<file path="config.mk">
export PLATFORM = ihp-sg13g2
export DESIGN_NAME = ac_result_tx
export DESIGN_NICKNAME = d
export VERILOG_FILES = /design/src/rtl/ac_result_tx.sv
export SDC_FILE = /design/constraint.sdc
export NUM_CORES = 1
export LEC_CHECK = 0
export ABC_AREA = 1
export ABC_CLOCK_PERIOD_IN_PS = 2100
export BUFFER_PORTS_ARGS = -buffer_cell sg13g2_buf_4
export CAP_MARGIN = 15
export CORE_ASPECT_RATIO = 1.4
export CORE_MARGIN = 22
export CORE_UTILIZATION = 30
export DETAILED_ROUTE_END_ITERATION = 16
export PLACE_DENSITY = 0.59
export SLEW_MARGIN = 40
export SYNTH_ARGS = -nofsm -noshare
export SYNTH_HDL_FRONTEND = slang
export SYNTH_SLANG_ARGS = --single-unit
</file>
<file path="constraint.sdc">
create_clock -name clk -period 2.1 [get_ports clk]
set_input_delay 0.315 -clock clk [delete_from_list [all_inputs] [get_ports clk]]
set_output_delay 0.315 -clock clk [all_outputs]
set_load 0.02 [all_outputs]
</file>
<file path="src/rtl/ac_result_tx.sv">
// ac_result_tx: reads 16-bit result words from data RAM and sends each
// one to the host as two UART 8N1 frames, high byte first.
module ac_result_tx #(
    parameter int ADDR_WIDTH   = 8,
    parameter int CLKS_PER_BIT = 434
) (
    input  logic                  clk,
    input  logic                  reset,
    input  logic                  start,
    input  logic [ADDR_WIDTH-1:0] base_addr,
    input  logic [ADDR_WIDTH-1:0] word_count,
    output logic [ADDR_WIDTH-1:0] mem_addr,
    output logic                  mem_rd_en,
    input  logic [15:0]           mem_data,
    output logic                  tx,
    output logic                  busy,
    output logic                  done
);
    localparam int CW = (CLKS_PER_BIT > 1) ? $clog2(CLKS_PER_BIT) : 1;
    localparam logic [CW-1:0] CNT_MAX = CW'(CLKS_PER_BIT - 1);

    typedef enum logic [2:0] {
        S_IDLE,
        S_READ,
        S_LATCH,
        S_START_BIT,
        S_DATA_BITS,
        S_STOP_BIT,
        S_DONE
    } state_t;

    state_t                r_state;
    state_t                w_next;
    logic [CW-1:0]         r_cnt;
    logic [2:0]            r_bit_idx;
    logic                  r_byte_hi;
    logic [ADDR_WIDTH-1:0] r_addr;
    logic [ADDR_WIDTH-1:0] r_remain;
    logic [15:0]           r_word;
    logic                  r_cap;
    logic                  r_tx;
    logic                  r_busy;
    logic                  r_done;
    logic                  r_mem_rd_en;
    logic [ADDR_WIDTH-1:0] r_mem_addr;
    logic                  w_accept;
    logic                  w_bit_end;
    logic                  w_next_word;
    logic                  w_tx;
    logic [7:0]            w_byte;

    // Outputs are registered from the current state, so they trail it by one
    // cycle; read data therefore lands one cycle after the LATCH state.
    always_comb begin
        w_next      = r_state;
        w_accept    = 1'b0;
        w_next_word = 1'b0;
        w_bit_end   = (r_cnt == CNT_MAX);
        w_byte      = r_byte_hi ? r_word[15:8] : r_word[7:0];
        w_tx        = 1'b1;
        case (r_state)
            S_IDLE: begin
                w_accept = start && !r_done;
                if (w_accept)
                    w_next = (word_count != '0) ? S_READ : S_DONE;
            end
            S_READ:  w_next = S_LATCH;
            S_LATCH: w_next = S_START_BIT;
            S_START_BIT: begin
                w_tx = 1'b0;
                if (w_bit_end)
                    w_next = S_DATA_BITS;
            end
            S_DATA_BITS: begin
                w_tx = w_byte[r_bit_idx];
                if (w_bit_end && r_bit_idx == 3'd7)
                    w_next = S_STOP_BIT;
            end
            S_STOP_BIT: begin
                if (w_bit_end) begin
                    if (r_byte_hi) begin
                        w_next = S_START_BIT;
                    end else if (r_remain != ADDR_WIDTH'(1)) begin
                        w_next_word = 1'b1;
                        w_next      = S_READ;
                    end else begin
                        w_next = S_DONE;
                    end
                end
            end
            S_DONE:  w_next = S_IDLE;
            default: w_next = S_IDLE;
        endcase
    end

    always_ff @(posedge clk or posedge reset) begin
        if (reset) begin
            r_state     <= S_IDLE;
            r_cnt       <= '0;
            r_bit_idx   <= '0;
            r_byte_hi   <= 1'b1;
            r_addr      <= '0;
            r_remain    <= '0;
            r_word      <= '0;
            r_cap       <= 1'b0;
            r_tx        <= 1'b1;
            r_busy      <= 1'b0;
            r_done      <= 1'b0;
            r_mem_rd_en <= 1'b0;
            r_mem_addr  <= '0;
        end else begin
            r_state <= w_next;

            if (r_state == S_START_BIT || r_state == S_DATA_BITS ||
                r_state == S_STOP_BIT)
                r_cnt <= w_bit_end ? '0 : r_cnt + CW'(1);
            else
                r_cnt <= '0;

            if (r_state != S_DATA_BITS)
                r_bit_idx <= '0;
            else if (w_bit_end)
                r_bit_idx <= r_bit_idx + 3'd1;

            if (r_state == S_READ)
                r_byte_hi <= 1'b1;
            else if (r_state == S_STOP_BIT && w_bit_end)
                r_byte_hi <= 1'b0;

            if (w_accept) begin
                r_addr   <= base_addr;
                r_remain <= word_count;
            end else if (w_next_word) begin
                r_addr   <= r_addr + ADDR_WIDTH'(1);
                r_remain <= r_remain - ADDR_WIDTH'(1);
            end

            r_cap <= (r_state == S_LATCH);
            if (r_cap)
                r_word <= mem_data;

            r_mem_rd_en <= (r_state == S_READ);
            if (r_state == S_READ)
                r_mem_addr <= r_addr;

            r_tx   <= w_tx;
            r_busy <= (r_state != S_IDLE) && (r_state != S_DONE);
            r_done <= (r_state == S_DONE);
        end
    end

    assign mem_addr  = r_mem_addr;
    assign mem_rd_en = r_mem_rd_en;
    assign tx        = r_tx;
    assign busy      = r_busy;
    assign done      = r_done;
endmodule
</file>
Word level (Yosys, flattened, before mapping)
Cells that the tools add are included. Widths: inputs -> output; s select.

Register bits after elaboration: 61. Output and inout port bits: 12. Logic and storage cells: 74. Bits of input ports: 35.

Mux-type cells: 27. Equality and inequality tests: 15. Add/sub/neg operators: 4. $lt $le $gt $ge: 1. Reductions and logical operators: 14.

Operator list (count): $mux 8 (5); $mux 3 (9); $mux 9 (2); $pmux 3 s6 (1); $eq 3x3->1 const B (4); $add 9x1->9 const B (1); $eq 9x9->1 const B (1); $add 8x1->8 const B (1); $mux 1 (8); $ne 2x2->1 const B (4); $ne 8x1->1 const B (1); $reduce_bool 8->1 (1); $sub 8x1->8 const B (1); $eq 3x2->1 const B (2); $ne 3x3->1 const B (2); $reduce_bool 2->1 (3); $logic_and 1x1->1 (4); $lt 3x4->1 const B (1); $reduce_and 4->1 (1); $add 3x1->3 const B (1); $bmux 1 s3 (1); $eq 3x1->1 const B (1); $logic_not 3->1 (1); $reduce_bool 3->1 (1); 3 further kinds (4).

Longest topological paths before layout
Word-level depth: 7. Depth in mapped cells: 10.

Worst setup path after synthesis
OpenSTA, ideal clock, no wires.

Kind: register -> register. Start: reg r_state[2]. End: reg r_remain[5]. Slack: 1055 ps. Arrival: 920 ps. Stages on the path, launching flop included: 8. Path buffers: 0. Setup time: 125 ps. Data required time: 1975 ps. Period minus slack after synthesis: 1045 ps. Cells stage by stage: dfrbpq_1 inv_4 nor3_2 nand3_1 nor2_2 nor2_2 nand2_1 nand3_1.

Cells in the longest elaborated chain, start to end: 3.

RTL lines: start: declaration (RTL line 32) `state_t r_state;`; start signal: assignment (RTL line 112) `r_state <= w_next;`; $eq 3x3->1 / $logic_not 3->1 (equally long branches) (RTL line 61) `case (r_state)`; $mux 1 (RTL line 61); $reduce_bool 2->1 (no line) / $mux 8 (equally long branches); end signal: assignment (RTL line 132) `r_remain <= word_count;`; end signal: assignment (RTL line 135) `r_remain <= r_remain - ADDR_WIDTH'(1);`; end: declaration (RTL line 38) `logic [ADDR_WIDTH-1:0] r_remain;`.

Several ways; a longest one is shown, not always the timed one. A chain may end at the register's enable or synchronous reset.

Worst setup path in the final report
Start: reg r_state[1]. End: reg r_addr[3].

Cells in the longest elaborated chain, start to end: 3.

RTL lines: $eq 3x3->1 / $logic_not 3->1 (equally long branches) (RTL line 61); $mux 1 (RTL line 61); $reduce_bool 2->1 (no line) / $mux 8 (equally long branches); end signal: assignment (RTL line 131) `r_addr <= base_addr;`; end signal: assignment (RTL line 134) `r_addr <= r_addr + ADDR_WIDTH'(1);`; end: declaration (RTL line 37) `logic [ADDR_WIDTH-1:0] r_addr;`.

Several ways; a longest one is shown, not always the timed one.

==> flow_summary.ini <==
[worst_setup_path]
r2r_slack_ns = 0.77
r2r_start = r_state[1]
ff2ff_path_depth = 11
cp.required_ns = 2.28
cp_max_fo = 8
crit_arrival_ns = 1.50
cp-end-kind = flip-flop
path_class = reg -> reg
worst_r2r_endpoint = r_addr[3]
cp-start-kind = flip-flop

[global_routing]
antenna_found_initial = 0
grt_max_degree = 17
grt_pass1_vias = 2686
grt_pass1_wl_mm = 16.93
grt_overflow_total = 0
track_usage_pct = 4.669

[detailed_routing]
wl_metal3_mm = 4.630
wl_per_cell_um = 23.89
initialDrtViolationCount = 111
routed_wirelength_mm = 10.92
drc = 0
vias = 2706
wl_metal4_um = 177
drtPass1Iterations = 4
vias_per_cell = 5.921
metal2Wirelength_mm = 6.108
ant_nets = 0

[die]
dieHeight_um = 206.6
rows = 42
num_tap_cells = 0
start_util_pct = 30.84
die_area_um2 = 33080
core_area_um2 = 18370
pin_count = 47
die_w_um = 160.1

[job]
drv_cap = 0

[sta]
fmax_mhz = 753.0
fin_worst_skew_ns = 0.03033
fanout_violations = 1
tightest_slew_ns = 0.2495
fin_ws_ns = 0.7721
finalSetupTns_ns = 0
max_slew_margin_pct = 90.05
period_minus_slack_ns = 1.328
post-route-period-util_pct = 63.24
slew_violations = 0
rsz0062_at_grt = no
finalHoldViolCount = 0
setup_viol = 0

[layout]
layout-drive-gt1-share_pct = 16.63
fin_nets = 491
final_common_cell = nand2_1
area_growth_pct = 26.91
diodes = 0
layout_common_cells = nand2_1, dfrbpq_1, buf_4

[logic_synthesis]
syn_area_um2 = 5665
avgSynthCellArea_um2 = 14.99
seq_area_frac_synth_pct = 52.76
synth_nets = 413
synth_cells = 378
ys_types = 25
ys_ff_latch = 61
yosysWarnings = 1

[place]
port_buffers = 46
dp_hpwl_mm = 8.573
pre_cts_slack_ns = 0.6600
gp_congestion = 0.5086

[clock_network]
cts_sinks = 61
cts_tree = done
clk_transition_reported_paths_ns = 0.03
numCtsBuffers = 17
root_buffer = buf_8
clockBufferDepth = 2
cts-resized-gates = 0
post-cts-setup-buffers = 0
hold_buffers = 0
htree_levels = 4
worstSkewPairLatency_ns = 0.31

[power_and_ir_drop]
leakage_nw = 740.5
peakVddDrop_mv = 24.47
power_density_nw_per_um2 = 711.8

[run_status]
outcome = finished, violations left
failed_checks = fanout limit

[hold_path]
min_from = mem_data[13]
hold_path_depth = 3
hold_end = r_word[13]
hp-class = in -> reg
state kept, by name, summed over array words and instances, names as in the netlist:
name / cells
busy: 1
r_byte_hi: 1
r_state: 3
done: 1
r_cnt: 9
mem_addr: 8
r_addr: 8
mem_rd_en: 1
r_word: 16
r_bit_idx: 3
r_remain: 8
r_cap: 1
tx: 1
power by group:
group	switching (W)	internal [W]
Sequential	0.000209	0.00220
Clock	0.000428	0.00114
Combinational	0.000625	0.000513
layout make-up:
class                      count  area [um^2]
clock buffer                  17        749.3
clock inverter                 3        16.33
fill                        1178        11180
inverter                      40        235.9
multi-input combinational    269         2379
sequential                    61         2988
timing repair buffer          67        820.1
metrics by stage:
step	cell area (um^2)	total power, W	util [%]	hold WS (ns)	cells
floorplan	5665	0.003173	-	0.2710	378
global placement	6423	0.003547	34.97	0.2842	437
detailed placement	6423	0.003568	34.97	0.2863	437
CTS	7189	0.005159	39.14	0.1665	457
global route	7189	0.005369	39.14	0.1396	457
finish	7189	0.005117	39.14	0.1767	457
worst max-delay path: stages, from the launching register on:
cell and delay (ns):
dfrbpq_1 0.24, nor2_2 0.08, nand2_1 0.07, inv_1 0.07, nand2_1 0.12, inv_2 0.10
buf_1 0.16, buf_1 0.15, nand2_1 0.06, o21ai_1 0.04, nand2_1 0.07, o21ai_1 0.04
kinds of logic after synthesis:
kind of cell | count (synthesis) | synth area share, %
simple gates | 204 | 29.08
buf+inv | 48 | 5.253
flops | 61 | 52.76
mux | 11 | 3.524
compound gates | 48 | 7.844
xor+xnor | 6 | 1.538
synthesized netlist by cell type:
cell,instances,share of area [%]
nand2_1,104,13
dfrbpq_1,61,53
o21ai_1,38,6.1
inv_1,36,3.5
nand3_1,33,5.3
nor2_1,33,4.2
mux2_1,11,3.5
nor3_1,10,1.6
buf_1,6,0.77
a21oi_1,5,0.80
a22oi_1,5,0.96
nor2_2,5,0.96
nor2b_1,5,0.80
xnor2_1,5,1.3
nand2b_1,4,0.64
inv_4,3,0.58
nor3_2,3,0.86
and2_1,2,0.32
buf_2,2,0.32
nand4_1,2,0.38
and3_1,1,0.22
inv_2,1,0.13
nand3b_1,1,0.22
nor2b_2,1,0.22
xor2_1,1,0.26
worst max path at each step:
stage / from / to / slack, ns / cells past startpoint
2_1_floorplan: reset / busy / 0.51 / 1
3_3_place_gp: start / r_addr[3] / 0.67 / 10
3_5_place_dp: start / r_addr[3] / 0.66 / 10
4_1_cts: r_state[1] / r_addr[3] / 0.75 / 11
5_1_grt: r_state[1] / r_addr[3] / 0.65 / 11
6_report: r_state[1] / r_addr[3] / 0.77 / 11
metal layers:
metal	up-vias	GRT usage [%]	part of all wire [%]
Metal1	1439	-	-
Metal2	1225	12.32	56
Metal3	42	7.028	42
Metal4	0	0	1.6
Metal5	-	0	0
(Power assumes the default switching activity.)
